<file path="src/rtl/lsu_pkg.sv">
// Shared definitions for the load/store unit: funct3 codes, FSM encoding,
// byte-strobe patterns and the request legality check.
package lsu_pkg;

    localparam logic [2:0] LB  = 3'b000;
    localparam logic [2:0] LH  = 3'b001;
    localparam logic [2:0] LW  = 3'b010;
    localparam logic [2:0] LBU = 3'b100;
    localparam logic [2:0] LHU = 3'b101;
    localparam logic [2:0] SB  = 3'b000;
    localparam logic [2:0] SH  = 3'b001;
    localparam logic [2:0] SW  = 3'b010;

    localparam logic [3:0] STRB_NONE    = 4'b0000;
    localparam logic [3:0] STRB_BYTE    = 4'b0001;
    localparam logic [3:0] STRB_HALF_LO = 4'b0011;
    localparam logic [3:0] STRB_HALF_HI = 4'b1100;
    localparam logic [3:0] STRB_WORD    = 4'b1111;

    typedef enum logic [1:0] {
        IDLE = 2'd0,
        REQ  = 2'd1,
        WAIT = 2'd2,
        DONE = 2'd3
    } lsu_state_t;

    // Unknown funct3 or an access that straddles its natural alignment.
    function automatic logic req_illegal(input logic we, input logic [2:0] f3,
                                         input logic [1:0] addr_lo);
        logic bad;
        bad = 1'b1;
        if (we) begin
            case (f3)
                SB:      bad = 1'b0;
                SH:      bad = addr_lo[0];
                SW:      bad = (addr_lo != 2'b00);
                default: bad = 1'b1;
            endcase
        end else begin
            case (f3)
                LB, LBU: bad = 1'b0;
                LH, LHU: bad = addr_lo[0];
                LW:      bad = (addr_lo != 2'b00);
                default: bad = 1'b1;
            endcase
        end
        return bad;
    endfunction

endpackage

</file>
<file path="src/rtl/lsu_align.sv">
// Byte-lane steering: store data replication and strobes, load byte/half
// extraction with sign or zero extension.
module lsu_align
    import lsu_pkg::*;
(
    input  logic [2:0]  funct3,
    input  logic [1:0]  addr_lo,
    input  logic [31:0] wdata,
    input  logic [31:0] rdata,
    output logic [31:0] wdata_rep,
    output logic [3:0]  wstrb,
    output logic [31:0] rdata_ext
);

    logic [7:0]  rbyte;
    logic [15:0] rhalf;

    always_comb begin
        rbyte = 8'(rdata >> {addr_lo, 3'b000});
        rhalf = addr_lo[1] ? rdata[31:16] : rdata[15:0];

        case (funct3)
            LB:      rdata_ext = {{24{rbyte[7]}}, rbyte};
            LBU:     rdata_ext = {24'b0, rbyte};
            LH:      rdata_ext = {{16{rhalf[15]}}, rhalf};
            LHU:     rdata_ext = {16'b0, rhalf};
            default: rdata_ext = rdata;
        endcase

        case (funct3)
            SB: begin
                wdata_rep = {4{wdata[7:0]}};
                wstrb     = STRB_BYTE << addr_lo;
            end
            SH: begin
                wdata_rep = {2{wdata[15:0]}};
                wstrb     = addr_lo[1] ? STRB_HALF_HI : STRB_HALF_LO;
            end
            default: begin
                wdata_rep = wdata;
                wstrb     = STRB_WORD;
            end
        endcase
    end

endmodule

</file>
<file path="src/rtl/load_store_unit.sv">
// state | meaning
// IDLE  | waiting for req_valid; illegal requests go straight to DONE
// REQ   | mem_valid asserted until mem_ready
// WAIT  | load accepted, waiting for mem_rvalid
// DONE  | one-cycle response (rsp_valid)
module load_store_unit
   import lsu_pkg::*;
#(
   parameter int unsigned TIMEOUT_CYCLES = 256
)
(
   input  logic         clk,
   input  logic         reset,
   input  logic         req_valid,
   input  logic         req_we,
   input  logic [2:0]   req_funct3,
   input  logic [31:0]  req_addr,
   input  logic [31:0]  req_wdata,
   output logic         stall,
   output logic         rsp_valid,
   output logic [31:0]  rsp_rdata,
   output logic         fault,
   output logic         mem_valid,
   input  logic         mem_ready,
   output logic         mem_we,
   output logic [31:0]  mem_addr,
   output logic [31:0]  mem_wdata,
   output logic [3:0]   mem_wstrb,
   input  logic         mem_rvalid,
   input  logic [31:0]  mem_rdata
);

   lsu_state_t  state, state_nx;
   logic        l_we;
   logic [2:0]  l_funct3;
   logic [31:0] l_addr;
   logic [31:0] l_wdata;
   logic        fault_nx;
   logic [31:0] rdata_nx;
   logic [31:0] wdata_rep;
   logic [3:0]  strb;
   logic [31:0] rdata_ext;
   logic        timeout_hit;

   lsu_align u_align (
      .funct3    (l_funct3),
      .addr_lo   (l_addr[1:0]),
      .wdata     (l_wdata),
      .rdata     (mem_rdata),
      .wdata_rep (wdata_rep),
      .wstrb     (strb),
      .rdata_ext (rdata_ext)
   );

`ifdef LSU_TIMEOUT_EN
   localparam int unsigned CNT_W = $clog2(TIMEOUT_CYCLES + 1);
   logic [CNT_W-1:0] to_cnt;

   always_ff @(posedge clk or posedge reset) begin
      if (reset)
         to_cnt <= '0;
      else if (state == REQ || state == WAIT)
         to_cnt <= to_cnt + 1'b1;
      else
         to_cnt <= '0;
   end

   assign timeout_hit = (state == REQ || state == WAIT) &&
                        (to_cnt >= CNT_W'(TIMEOUT_CYCLES - 1));
`else
   assign timeout_hit = 1'b0;
`endif

   always_ff @(posedge clk or posedge reset) begin
      if (reset)
         state <= IDLE;
      else
         state <= state_nx;
   end

   always_ff @(posedge clk or posedge reset) begin
      if (reset) begin
         l_we      <= 1'b0;
         l_funct3  <= 3'b000;
         l_addr    <= '0;
         l_wdata   <= '0;
         rsp_rdata <= '0;
         fault     <= 1'b0;
      end else begin
         if (state == IDLE && req_valid) begin
            l_we     <= req_we;
            l_funct3 <= req_funct3;
            l_addr   <= req_addr;
            l_wdata  <= req_wdata;
         end
         rsp_rdata <= (state_nx == DONE) ? rdata_nx : '0;
         fault     <= (state_nx == DONE) && fault_nx;
      end
   end

   always_comb begin
      state_nx = state;
      fault_nx = 1'b0;
      rdata_nx = '0;
      case (state)
         IDLE: begin
            if (req_valid) begin
               if (req_illegal(req_we, req_funct3, req_addr[1:0])) begin
                  state_nx = DONE;
                  fault_nx = 1'b1;
               end else begin
                  state_nx = REQ;
               end
            end
         end
         REQ: begin
            if (mem_ready) begin
               if (l_we) begin
                  state_nx = DONE;
               end else if (mem_rvalid) begin
                  state_nx = DONE;
                  rdata_nx = rdata_ext;
               end else begin
                  state_nx = WAIT;
               end
            end else if (timeout_hit) begin
               state_nx = DONE;
               fault_nx = 1'b1;
            end
         end
         WAIT: begin
            if (mem_rvalid) begin
               state_nx = DONE;
               rdata_nx = rdata_ext;
            end else if (timeout_hit) begin
               state_nx = DONE;
               fault_nx = 1'b1;
            end
         end
         DONE: state_nx = IDLE;
      endcase
   end

   always_comb begin
      stall     = 1'b0;
      rsp_valid = 1'b0;
      mem_valid = 1'b0;
      mem_we    = 1'b0;
      mem_addr  = '0;
      mem_wdata = '0;
      mem_wstrb = STRB_NONE;
      case (state)
         IDLE: stall = req_valid;
         REQ: begin
            stall     = 1'b1;
            mem_valid = 1'b1;
            mem_we    = l_we;
            mem_addr  = {l_addr[31:2], 2'b00};
            if (l_we) begin
               mem_wdata = wdata_rep;
               mem_wstrb = strb;
            end
         end
         WAIT: stall = 1'b1;
         DONE: rsp_valid = 1'b1;
      endcase
   end

endmodule
</file>
<file path="config.mk">
export PLATFORM = ihp-sg13g2
export DESIGN_NAME = load_store_unit
export DESIGN_NICKNAME = d
export VERILOG_FILES = /design/src/rtl/lsu_pkg.sv /design/src/rtl/lsu_align.sv /design/src/rtl/load_store_unit.sv
export SDC_FILE = /design/constraint.sdc
export NUM_CORES = 1
export LEC_CHECK = 0
export BUFFER_PORTS_ARGS = -buffer_cell sg13g2_buf_2
export CAP_MARGIN = 40
export CORE_AREA = 25 25 219 174
export CTS_CLUSTER_DIAMETER = 200
export CTS_CLUSTER_SIZE = 8
export DETAILED_ROUTE_END_ITERATION = 12
export DIE_AREA = 0 0 244 199
export PLACE_DENSITY_LB_ADDON = 0.2
export SYNTH_ARGS = -nofsm -noshare
export SYNTH_HDL_FRONTEND = slang
export SYNTH_HIERARCHICAL = 1
export SYNTH_SLANG_ARGS = --single-unit
</file>
<file path="constraint.sdc">
create_clock -name clk -period 2.4 [get_ports clk]
set_clock_uncertainty 0.2 [all_clocks]
set_input_delay 0.24 -clock clk [delete_from_list [all_inputs] [get_ports clk]]
set_output_delay 0.24 -clock clk [all_outputs]
set_load 0.01 [all_outputs]
</file>
<file path="ihp-sg13g2_excerpts/config.mk">
# From ihp-sg13g2/config.mk (excerpt)
# The design's config.mk overrides what is set with ?=.
export DONT_USE_CELLS += \
sg13g2_lgcp_1 \
sg13g2_sighold \
sg13g2_slgcp_1 \
sg13g2_dfrbp_2
export CORE_MARGIN ?= 17.5
export PLACE_DENSITY ?= 0.65
export MIN_ROUTING_LAYER    ?= Metal2
export MAX_ROUTING_LAYER    ?= Metal5
</file>
<file path="ihp-sg13g2_excerpts/tech.lef">
# From ihp-sg13g2/lef/sg13g2_tech.lef (excerpt)
LAYER Metal1
  TYPE ROUTING ;
  DIRECTION HORIZONTAL ;
  PITCH 0.42 ;
  WIDTH 0.16 ;
END Metal1
LAYER Metal2
  TYPE ROUTING ;
  DIRECTION VERTICAL ;
  PITCH 0.48 ;
  WIDTH 0.20 ;
END Metal2
LAYER Metal3
  TYPE ROUTING ;
  DIRECTION HORIZONTAL ;
  PITCH 0.42 ;
  WIDTH 0.20 ;
END Metal3
LAYER Metal4
  TYPE ROUTING ;
  DIRECTION VERTICAL ;
  PITCH 0.48 ;
  WIDTH 0.20 ;
END Metal4
LAYER Metal5
  TYPE ROUTING ;
  DIRECTION HORIZONTAL ;
  PITCH 0.42 ;
  WIDTH 0.20 ;
END Metal5
# From ihp-sg13g2/lef/sg13g2_stdcell.lef (excerpt)
SITE CoreSite
  CLASS CORE ;
  SIZE 0.48 BY 3.78 ;
END CoreSite
</file>
<file path="ihp-sg13g2_excerpts/setRC.tcl">
# From ihp-sg13g2/setRC.tcl (excerpt)
# kohm/um and pF/um, for estimates until the routed wires are extracted.
set_layer_rc -layer Metal2 -resistance 2.53519E-03 -capacitance 1.69121E-04
set_layer_rc -layer Metal3 -resistance 1.54329E-03 -capacitance 1.82832E-04
set_layer_rc -layer Metal4 -resistance 6.31424E-04 -capacitance 1.66454E-04
set_layer_rc -layer Metal5 -resistance 6.84051E-04 -capacitance 8.57431E-05
set_wire_rc -signal -resistance 2.07259E-03 -capacitance 1.73072E-04
set_wire_rc -clock -resistance 2.48603E-03 -capacitance 1.44812E-04
</file>
<file path="ihp-sg13g2_excerpts/cells.lib">
/* Parts of the Liberty data used for synthesis and timing (excerpt, values as in the source).
   Cells: for some kinds of gate, the type with the most total area after synthesis of run 1. It
   also covers part of the worst setup path after synthesis of run 1. Delay tables are given for
   some arcs of that path, cut to the rows and columns near its slews and loads. Other cells,
   attributes and tables are omitted. */
/* ihp-sg13g2/lib/sg13g2_stdcell_typ_1p20V_25C.lib */
library (sg13g2_stdcell_typ_1p20V_25C) {
  delay_model : table_lookup;
  capacitive_load_unit (1,pf);
  leakage_power_unit : "1pW";
  time_unit : "1ns";
  voltage_unit : "1V";
  nom_temperature : 25;
  nom_voltage : 1.2;
  operating_conditions (sg13g2_stdcell_typ_1p20V_25C) {
    process : 1;
    temperature : 25;
    voltage : 1.2;
  }
  lu_table_template (TIMING_DELAY_7x7ds1) {
    variable_1 : input_net_transition;
    variable_2 : total_output_net_capacitance;
  }
  cell (sg13g2_and2_1) {
    area : 9.072;
    cell_leakage_power : 137.61;
    pin (X) {
      direction : "output";
      function : "(A*B)";
      max_capacitance : 0.3;
      timing () {
        related_pin : "A";
        timing_sense : positive_unate;
        timing_type : combinational;
        cell_fall (TIMING_DELAY_7x7ds1) {
          index_1 ("0.0966, 0.174, 0.3294");
          index_2 ("0.001, 0.0234, 0.039");
          values ( \
            "0.0899375, 0.147249, 0.182314", \
            "0.110853, 0.169767, 0.205039", \
            "0.140165, 0.202738, 0.237988" \
          );
        }
      }
    }
    pin (A) {
      direction : "input";
      capacitance : 0.00254256;
    }
    pin (B) {
      direction : "input";
      capacitance : 0.00253612;
    }
  }
  cell (sg13g2_buf_8) {
    area : 23.5872;
    pin (X) {
      direction : "output";
      function : "A";
      max_capacitance : 2.4;
      timing () {
        related_pin : "A";
        timing_sense : positive_unate;
        timing_type : combinational;
        cell_fall (TIMING_DELAY_7x7ds1) {
          index_1 ("0.0186, 0.0966");
          index_2 ("0.001, 0.1872");
          values ( \
            "0.0630408, 0.128584", \
            "0.100198, 0.166951" \
          );
        }
      }
    }
    pin (A) {
      direction : "input";
      capacitance : 0.00856578;
    }
  }
  cell (sg13g2_dfrbpq_1) {
    area : 48.9888;
    cell_leakage_power : 510.516;
    pin (Q) {
      direction : "output";
      function : "IQ";
      max_capacitance : 0.3;
    }
    pin (CLK) {
      direction : "input";
      capacitance : 0.00276968;
    }
    pin (D) {
      direction : "input";
      capacitance : 0.00141962;
    }
    pin (RESET_B) {
      direction : "input";
      capacitance : 0.00508666;
    }
    ff (IQ,IQN) {
      clear : "RESET_B'";
      clocked_on : "CLK";
      next_state : "D";
    }
  }
  cell (sg13g2_inv_1) {
    area : 5.4432;
    cell_leakage_power : 63.0032;
    pin (Y) {
      direction : "output";
      function : "!(A)";
      max_capacitance : 0.3;
    }
    pin (A) {
      direction : "input";
      capacitance : 0.00286745;
    }
  }
  cell (sg13g2_mux2_1) {
    area : 18.144;
    cell_leakage_power : 246.339;
    pin (X) {
      direction : "output";
      function : "(!S*A0)+(S*A1)";
      max_capacitance : 0.3;
    }
    pin (A0) {
      direction : "input";
      capacitance : 0.00278055;
    }
    pin (A1) {
      direction : "input";
      capacitance : 0.00288461;
    }
    pin (S) {
      direction : "input";
      capacitance : 0.00505031;
    }
  }
  cell (sg13g2_nand2_2) {
    area : 10.8864;
    pin (Y) {
      direction : "output";
      function : "!(A*B)";
      max_capacitance : 0.6;
      timing () {
        related_pin : "A";
        timing_sense : negative_unate;
        timing_type : combinational;
        cell_fall (TIMING_DELAY_7x7ds1) {
          index_1 ("0.174, 0.3294");
          index_2 ("0.001, 0.0468");
          values ( \
            "0.0604594, 0.205843", \
            "0.0763355, 0.262417" \
          );
        }
      }
    }
    pin (A) {
      direction : "input";
      capacitance : 0.00559162;
    }
    pin (B) {
      direction : "input";
      capacitance : 0.00571313;
    }
  }
  cell (sg13g2_nor3_1) {
    area : 9.072;
    cell_leakage_power : 95.0841;
    pin (Y) {
      direction : "output";
      function : "!(A+B+C)";
      max_capacitance : 0.3;
    }
    pin (A) {
      direction : "input";
      capacitance : 0.00301098;
    }
    pin (B) {
      direction : "input";
      capacitance : 0.00302226;
    }
    pin (C) {
      direction : "input";
      capacitance : 0.00289876;
    }
  }
  cell (sg13g2_nor3_2) {
    area : 16.3296;
    pin (Y) {
      direction : "output";
      function : "!(A+B+C)";
      max_capacitance : 0.6;
      timing () {
        related_pin : "C";
        timing_sense : negative_unate;
        timing_type : combinational;
        cell_rise (TIMING_DELAY_7x7ds1) {
          index_1 ("0.0186, 0.0966, 0.174");
          index_2 ("0.001, 0.0468");
          values ( \
            "0.0462979, 0.253526", \
            "0.0695274, 0.282839", \
            "0.0837911, 0.313448" \
          );
        }
      }
    }
    pin (A) {
      direction : "input";
      capacitance : 0.00575969;
    }
    pin (B) {
      direction : "input";
      capacitance : 0.0057518;
    }
    pin (C) {
      direction : "input";
      capacitance : 0.00557185;
    }
  }
}
</file>
# Use of the excerpt's cells after synthesis of run 1
# lib_cell count area_um2
set synth_cells_by_type {}
lappend synth_cells_by_type {dfrbpq_1 103 5045.8}
lappend synth_cells_by_type {mux2_1 86 1560.4}
lappend synth_cells_by_type {and2_1 69 626.0}
lappend synth_cells_by_type {inv_1 60 326.6}
lappend synth_cells_by_type {nor3_1 36 326.6}
lappend synth_cells_by_type {buf_8 7 165.1}
lappend synth_cells_by_type {nor3_2 1 16.3}
lappend synth_cells_by_type {nand2_2 1 10.9}
lappend synth_cells_by_type {{types not in the excerpt (20)} 184 1675.9}
lappend synth_cells_by_type {{all cells} 547 9753.6}

# Cell delays on the worst setup path before layout of run 1
# Ideal clock, no wire load.
dict set report synth_path_start {
  kind {register -> register}
  launch_clock_arrival_ns 0.0000
}
# lib_cell arc edges input_transition_ns load_pF cell_delay_ns out_arrival_ns
set synth_path_arcs {}
lappend synth_path_arcs {dfrbpq_1 {CLK -> Q} {rise -> fall} 0.0000 0.0113 0.1704 0.1704}
lappend synth_path_arcs {buf_8 {A -> X} {fall -> fall} 0.0439 0.0186 0.0813 0.2518}
lappend synth_path_arcs {nor3_2 {C -> Y} {fall -> rise} 0.0234 0.0465 0.2538 0.5056}
lappend synth_path_arcs {nand2_2 {A -> Y} {rise -> fall} 0.3196 0.0168 0.1385 0.6440}
lappend synth_path_arcs {and2_1 {A -> X} {fall -> fall} 0.1082 0.0036 0.0996 0.7437}
lappend synth_path_arcs {buf_4 {A -> X} {fall -> fall} 0.0251 0.0271 0.0837 0.8274}
lappend synth_path_arcs {buf_8 {A -> X} {fall -> fall} 0.0356 0.0312 0.0818 0.9092}
lappend synth_path_arcs {o21ai_1 {B1 -> Y} {fall -> rise} 0.0277 0.0029 0.0358 0.9450}
lappend synth_path_arcs {inv_1 {A -> Y} {rise -> fall} 0.0725 0.0030 0.0399 0.9849}
lappend synth_path_arcs {nor3_1 {B -> Y} {fall -> rise} 0.0264 0.0014 0.0775 1.0624}
dict set report synth_path_end {
  arrival_time_ns 1.0624
  required_ns 2.0680
  setup_slack_ns 1.0055
}

==> impl_metrics.toml, run 1 <==
[timing]
slew_headroom_pct = 81.2
period_minus_slack_ns = 2.04
grt_setup_unrepaired = "false"
setup_tns_ns = 0
setup_viol = 0
clock.fmax_ghz = 0.489
hold_viol = 0
post-route-period-util_pct = 85.2
worst_pin_slew_ns = 0.472
drv_fanout = 1
maxSlewViolCount = 0

[finish]
final_nets = 996
drive_above_1_share_pct = 26.1
seq_area_sq_mm = 0.00505
area_growth_pct = 43.9
fill_cells = 1613
layout_commonest_cell = "buf_2"
multi_input_area_sq_mm = 0.00387
antenna_cells = 0
final_cell_mix = "buf_2, dfrbpq_1, dlygate4sd3_1, mux2_1, and2_1"

[floorplan]
pin_count = 210
die_w_um = 244
die_y_um = 199
rows = 39
start_util_pct = 34.2
core_sq_mm = 0.0285
taps = 0
dieArea_sq_mm = 0.0486

[worst_setup_path]
reg2reg_depth = 8
worstSetupEndpointType = "primary output"
crit_fanout = 8
worstPathArrival_ns = 1.60
crit_type = "reg -> out"
required_ns = 1.96
start_kind = "flip-flop"

[power_and_ir_drop]
max-vdd-ir-drop_uv = 5450
fin_total_pwr_mw = 7.82
leakage_nw = 1020
p_sw_share_pct = 26.9
p_comb_share_pct = 34.1
p_int_mw = 5.72
clkPwrFrac_pct = 19.5
pwr-share-seq_pct = 46.5
switchingPower_mw = 2.10
p_per_area_mw_per_mm2 = 558

[route]
drt_wl_total_mm = 26.3
drt_iter0_drc = 270
routedWlPerCell_um = 29.2
drc = 0
drt_first_pass_iters = 4
vias = 4952
via_per_inst = 5.51
ant_nets = 0

[global_route]
use_metal4_pct = 0.0719
antenna_found_initial = 0
grt_pass1_vias = 5365
grt_max_degree = 17
gr-total-overflow = 0
track_usage_pct = 7.17
grt_pass1_wl_mm = 39.0
grt_util_metal3_pct = 11.7
busiest_layer = "Metal2"
metal2_usage_pct = 17.5

[synthesis]
synth_comb_area_leader = "multiplexers"
synth.cell_area_sq_mm = 0.00975
synth_compound_area_share_pct = 7.99
ys_seq_area_share_pct = 51.7
ys_warn_count = 4
synth-xor-area-share_pct = 0
synth.ff_latch_count = 103
yosys.area_share.simple_pct = 15.3
synthMuxAreaShare_pct = 16.4
synth_cells = 547
synth_cell_types = 28
avgSynthCellArea_sq_um = 17.8

[status]
status = "finished with violations"
violations = "fanout limit"

[placed_design]
globalplace.congestion = 0.564
port_buffers = 207
dp_hpwl_mm = 20.9

[clock_tree]
clock_path_buffers = 2
htree_levels = 4
clkTransAtPathRegs_ns = 0.03
cts_tree = "done"
cts_root_buf = "buf_8"
cts_setup_buffers = 0
clkSinkCount = 103
clk_latency_ns = 0.29
cts_buffers = 17

[worst_hold_path]
hp-class = "in -> reg"
min_path_cells = 4

[job]
maxCapViolations = 0
==> cell usage after synthesis, drive strengths merged <==
cell    instances  area [sq um]
a21oi          22           200
nand3           3          27.2
nor2           16           120
mux4            1          38.1
nor3           37           343
a22oi          17           184
nor2b          17           158
or3             1          12.7
nand2          19           142
nor4            1          10.9
a21o            6          76.2
dfrbpq        103          5050
inv            60           327
nand3b          3          38.1
and2           69           626
o21ai          32           290
tielo           1          7.26
a221oi          2          29.0
buf            49           501
nand2b          2          18.1
mux2           86          1560
==> per-layer routing <==
metal / wire length, um / vias to the layer above
Metal5: 0 / -
Metal4: 627 / 0
Metal3: 11700 / 104
Metal2: 13900 / 2273
Metal1: - / 2575
==> power by group through the flow <==
stage,Combinational (mW),Sequential (mW),Clock [mW]
after floorplan,1.83,3.58,0
after global placement,2.55,3.65,0
after detailed placement,2.57,3.65,0
after CTS,2.68,3.64,1.57
after global routing,2.95,3.71,1.63
final,2.66,3.64,1.52
==> worst paths after layout <==
kind	slack, ns	from	to
worst max register to register	0.73	l_funct3[2]	rsp_rdata[25]
max in group asynchronous	1.41	reset	rsp_rdata[13]
worst min register to register	0.11	l_addr[20]	l_addr[20]
min in group asynchronous	0.16	reset	l_funct3[2]
worst min-delay path	0.03	mem_ready	state[1]
worst max-delay path	0.36	l_funct3[2]	mem_wdata[23]
==> sequential cells by signal (all words and copies together) (netlist names) <==
signal and cells:
l_we 1, rsp_rdata 32, state 2, l_wdata 32
l_addr 32, l_funct3 3, fault 1
==> repair_timing <==
item / CTS / global route
resized for setup: 0 / 0
hold buffers: 94 / 3
endpoints found under the hold margin: 94 / 3
==> layout make-up <==
cell class,instances,share of cell area (%)
flip-flops and latches,103,36.0
repair buffers,373,28.3
multi-input cells,334,27.6
clock buffers,17,5.34
inverters,60,2.34
clock inverters,9,0.349
tie cells,2,0.103
==> stage by stage <==
stage          hold slack (ns)  util (%)  instance area, sq um  std cells  setup slack (ns)
4_1_cts                0.00410      49.0                 14000        895             0.351
3_5_place_dp             0.109      40.9                 11700        775             0.689
2_1_floorplan           0.0970         -                  9760        548             0.851
6_report                0.0348      49.2                 14000        898             0.356
5_1_grt                 0.0279      49.2                 14000        898             0.217
3_3_place_gp             0.108      40.9                 11700        775             0.714
==> cell families after synthesis <==
kind of cell    after synthesis
simple gates                168
buf+inv                     109
flops                       103
mux                          87
compound gates               79
other cells                   1
==> worst max-delay path, cell delays in order, from the launching register on <==
cell      delay, ns
dfrbpq_1       0.21
nor2_1         0.31
buf_2          0.21
buf_1          0.18
mux2_1         0.21
and2_1         0.08
buf_2          0.09
Note: power is estimated with default switching activity, not from simulation.
==> run 2: changes to the inputs <==
CORE_AREA = 18 18 200 158   (was 25 25 219 174)
DIE_AREA = 0 0 218 176   (was 0 0 244 199)
==> impl_metrics.toml, run 2 (synthesized netlist as in run 1, its figures left out) <==
[worst_setup_path]
start_kind = "flip-flop"
cp.buffers_inverters = 3
worstPathArrival_ns = 1.50
required_ns = 1.96
worstSetupEndpointType = "primary output"
critPathSlowestCell = "dfrbpq_1"
path_delay_family = "simple AND/OR/NAND/NOR gates"
crit_chain = "nor2b_2 -> and2_1 -> buf_1 -> buf_1 -> and2_1 -> buf_2"
r2r_start = "l_addr[1]"
crit_type = "reg -> out"
r2r-end = "rsp_rdata[18]"
r2r_slack_ns = 0.79
reg2reg_depth = 8
crit_fanout = 8
critPathMaxStageDelay_ns = 0.24

[finish]
reg_top3 = "l_addr (32), l_wdata (32), rsp_rdata (32)"
final_cell_mix = "buf_2, dfrbpq_1, dlygate4sd3_1, mux2_1, and2_1"
seq_area_sq_mm = 0.00505
utilization_pct = 56.4
drive_above_1_share_pct = 26.2
instances_no_fill = 890
multi_input_area_sq_mm = 0.00387
area_growth_pct = 42.7
layout_commonest_cell = "buf_2"
final_nets = 988
antenna_cells = 0
fill_cells = 1311

[route]
ant_nets = 0
routedWlPerCell_um = 27.9
drt_iter0_drc = 258
wl_metal4_um = 419
wl_metal3_mm = 11.4
drt_wl_total_mm = 24.8
vias = 4912
metal2_length_mm = 13.0
drc = 0
via_per_inst = 5.52
drt_first_pass_iters = 4

[floorplan]
taps = 0
die_y_um = 176
rows = 36
core_sq_mm = 0.0247
die_w_um = 218
dieArea_sq_mm = 0.0384
start_util_pct = 39.5
pin_count = 210

[global_route]
grt_pass1_vias = 5224
grt_pass1_wl_mm = 37.4
grt_max_degree = 17
track_usage_pct = 8.61
antenna_found_initial = 0
gr-total-overflow = 0

[timing]
maxSlewViolCount = 0
setup_slack_ns = 0.456
setup_tns_ns = 0
period_minus_slack_ns = 1.94
worst_pin_slew_ns = 0.355
grt_setup_unrepaired = "false"
hold_viol = 0
setup_viol = 0
drv_fanout = 1
slew_headroom_pct = 85.8
clock.fmax_ghz = 0.514
post-route-period-util_pct = 81.0

[job]
maxCapViolations = 0

[clock_tree]
cts_tree = "done"
clkTransAtPathRegs_ns = 0.03
htree_levels = 4
cts_setup_buffers = 0
cts_root_buf = "buf_8"
clk_latency_ns = 0.29
clock_path_buffers = 2
cts_buffers = 17
clkSinkCount = 103
post_cts_resized = 0

[status]
status = "finished with violations"
violations = "fanout limit"

[worst_hold_path]
min_path_cells = 5
hp-class = "in -> reg"
min_to = "rsp_rdata[7]"
worst_hold_startpoint = "mem_rdata[7]"

[power_and_ir_drop]
p_sw_share_pct = 26.8
switchingPower_mw = 2.09
p_int_mw = 5.71
clkPwrFrac_pct = 19.4
fin_total_pwr_mw = 7.80
max-vdd-ir-drop_uv = 7240
p_comb_share_pct = 33.9
pwr-share-seq_pct = 46.7
p_per_area_mw_per_mm2 = 560
leakage_nw = 792

[placed_design]
dp_hpwl_mm = 19.6
port_buffers = 207
globalplace.congestion = 0.586
dp.cells = 773
dp_slack_ns = 0.751
## run 2: worst min-delay path: cells and delay by family
kind	cells	cell delay (ns)
AO/OA/AOI/OAI	1	0.05
buffers and inverters	2	0.10
AND/OR/NAND/NOR	2	0.09
## run 2: how the worst max path moves through the flow
stage	slack, ns	startpoint	endpoint	depth (start not counted)
after floorplan	0.85	reset	fault	1
after global placement	0.80	state[0]	mem_wstrb[0]	6
after detailed placement	0.75	state[0]	mem_wstrb[0]	6
after CTS	0.42	state[0]	mem_wstrb[0]	6
after global routing	0.29	state[0]	mem_wstrb[0]	6
final	0.46	state[0]	mem_wstrb[0]	6
## run 2: timing repair
action,CTS,global route
hold endpoints to repair,92,0
hold buffers,91,0
setup endpoints to repair,0,0
## run 2: power by group through the flow
stage	Combinational (mW)	Sequential, mW	Clock, mW
3_5_place_dp	2.55	3.66	0
4_1_cts	2.65	3.65	1.54
5_1_grt	2.92	3.71	1.61
2_1_floorplan	1.83	3.58	0
6_report	2.64	3.65	1.51
3_3_place_gp	2.50	3.65	0
## run 2: cell type report
type | count | area share [%]
Inverter | 60 | 2.36
Clock inverter | 9 | 0.352
Tie cell | 2 | 0.104
Clock buffer | 17 | 5.38
Timing Repair Buffer | 365 | 27.7
Multi-Input combinational cell | 334 | 27.8
Sequential cell | 103 | 36.3
## run 2: stage by stage
stage / hold slack [ns] / area, sq um
floorplan: 0.0970 / 9760
global placement: 0.108 / 11600
detailed placement: 0.110 / 11600
CTS: 0.000489 / 13900
global route: 0.0134 / 13900
finish: 0.0271 / 13900
## run 2: per-layer routing
metal | GRT usage (%) | share of wire (%) | vias up
Metal4 | 0 | 1.7 | 0
Metal5 | 0 | 0 | -
Metal2 | 21.0 | 52 | 2279
Metal1 | - | - | 2558
Metal3 | 14.2 | 46 | 75
==> run 3: changes to the inputs <==
ABC_AREA = 1   (was unset)
CORE_AREA = 18 18 204 161   (was 18 18 200 158)
DIE_AREA = 0 0 222 179   (was 0 0 218 176)
clock period = 1.6 ns   (was 2.4 ns; I/O delays follow)
==> impl_metrics.toml, run 3 <==
[status]
status = "finished with violations"
violations = "fanout limit"

[route]
drc = 0
drt_first_pass_iters = 4
routedWlPerCell_um = 25.0
drt_wl_total_mm = 27.5
vias = 5749
ant_nets = 0
via_per_inst = 5.23
drt_iter0_drc = 278

[synthesis]
synth_flop_cell = "dfrbpq_1"
synth_cell_types = 23
yosys-top-cells-count = "nand2_1, inv_1, dfrbpq_1"
avgSynthCellArea_sq_um = 14.3
yosys.area.top_type = "dfrbpq_1"
yosysMostFrequentCell = "nand2_1"
synth_cells = 714
ys_warn_count = 4
ys_seq_area_share_pct = 49.4
synth.top_cell.area_share_pct = 49.4
ys_top_cells_by_area = "dfrbpq_1, nand2_1, inv_1"
synth.ff_latch_count = 103
synth.cell_area_sq_mm = 0.0102

[worst_setup_path]
r2r_start = "l_funct3[1]"
required_ns = 1.24
start_kind = "flip-flop"
critPathLaunch = "l_funct3[1]"
worstSetupEndpointType = "primary output"
crit_fanout = 8
worstPathArrival_ns = 1.18
crit_type = "reg -> out"

[job]
maxCapViolations = 0

[placed_design]
globalplace.congestion = 0.567
dp_slack_ns = 0.171
port_buffers = 207
dp_hpwl_mm = 21.2
dpl_cell_area_sq_mm = 0.0123
dp.cells = 963

[finish]
final_nets = 1197
drive_above_1_share_pct = 29.1
instances_no_fill = 1099
utilization_pct = 57.8
area_growth_pct = 46.9
fill_cells = 1428
seq_area_sq_mm = 0.00505
antenna_cells = 0
reg_top3 = "l_addr (32), l_wdata (32), rsp_rdata (32)"
multi_input_area_sq_mm = 0.00400
final_cell_area_sq_mm = 0.0150
layout_commonest_cell = "buf_2"
final_cell_mix = "buf_2, nand2_1, inv_1, dfrbpq_1, dlygate4sd3_1"

[global_route]
grt_max_degree = 17
antenna_found_initial = 0
gr-total-overflow = 0
grt_pass1_wl_mm = 41.0
track_usage_pct = 9.18
grt_pass1_vias = 5990

[timing]
setup_tns_ns = 0
drv_fanout = 1
hold_viol = 0
maxSlewViolCount = 0
grt_setup_unrepaired = "true"
post-route-period-util_pct = 96.3
finalHoldWorstSlack_ns = 0.0196
worst_pin_slew_ns = 0.264
setup_viol = 0
period_minus_slack_ns = 1.54
clock.fmax_ghz = 0.649
setup_slack_ns = 0.0591
slew_headroom_pct = 89.5

[worst_hold_path]
worst_hold_startpoint = "mem_rdata[0]"
hp-class = "in -> reg"

[power_and_ir_drop]
leakage_nw = 804
p_per_area_mw_per_mm2 = 818
fin_total_pwr_mw = 12.3
max-vdd-ir-drop_uv = 13400

[clock_tree]
cts_tree = "done"
cts_buffers = 17
htree_levels = 4
clock_path_buffers = 2
clk_latency_ns = 0.29
cts_root_buf = "buf_8"
clkSinkCount = 103
clkTransAtPathRegs_ns = 0.03

[floorplan]
pin_count = 210
die_y_um = 179
core_sq_mm = 0.0260
rows = 37
taps = 0
dieArea_sq_mm = 0.0397
start_util_pct = 39.4
die_w_um = 222
run 3: worst paths after layout:
path	end	slack, ns	cells past startpoint
max in group asynchronous	l_addr[27]	0.43	5
max	mem_wdata[27]	0.06	8
min reg2reg	l_wdata[31]	0.09	2
max reg2reg	rsp_rdata[25]	0.15	10
min	rsp_rdata[0]	0.02	5
min in group asynchronous	rsp_rdata[1]	0.35	3
run 3: per-layer routing:
layer | global-route usage [%] | vias to the layer above | routed length (um)
Metal3 | 15.6 | 116 | 12700
Metal1 | - | 3028 | -
Metal2 | 21.5 | 2596 | 13900
Metal5 | 0 | - | 31
Metal4 | 0.258 | 9 | 847
run 3: cell type report:
class | count | share of cell area (%)
Clock inverter | 9 | 0.326
Clock buffer | 17 | 4.99
Sequential cell | 103 | 33.6
Timing Repair Buffer | 409 | 29.7
Tie cell | 2 | 0.0966
Inverter | 125 | 4.64
Multi-Input combinational cell | 434 | 26.6
run 3: worst max-delay path: stages (launching register included):
cell and delay (ns):
dfrbpq_2 0.21, inv_2 0.03, nand2_2 0.05, nor2_2 0.13, buf_8 0.13, nand2_2 0.06, nand3_1 0.05, nor2b_2 0.13
buf_8 0.09
run 3: power breakdown:
group	switching (mW)	internal, mW	total (mW)
clock network	0.773	1.51	2.29
logic	2.67	2.26	4.93
registers	0.344	4.73	5.07
total	3.79	8.50	12.3
run 3: logic make-up after synthesis:
| logic type | Yosys count | synth area share, % |
|---|---|---|
| other cells | 1 | 0.0710 |
| compound gates | 85 | 7.60 |
| simple gates | 336 | 28.7 |
| buf+inv | 176 | 12.0 |
| mux | 13 | 2.31 |
| flops | 103 | 49.4 |
run 3: what timing repair did:
action | in CTS | in global routing
pin swaps | 2 | 6
setup buffers | 2 | 8
endpoints found under the setup margin | 34 | 40
endpoints found under the hold margin | 100 | 0
gates resized for setup | 16 | 34
hold buffers | 100 | 0
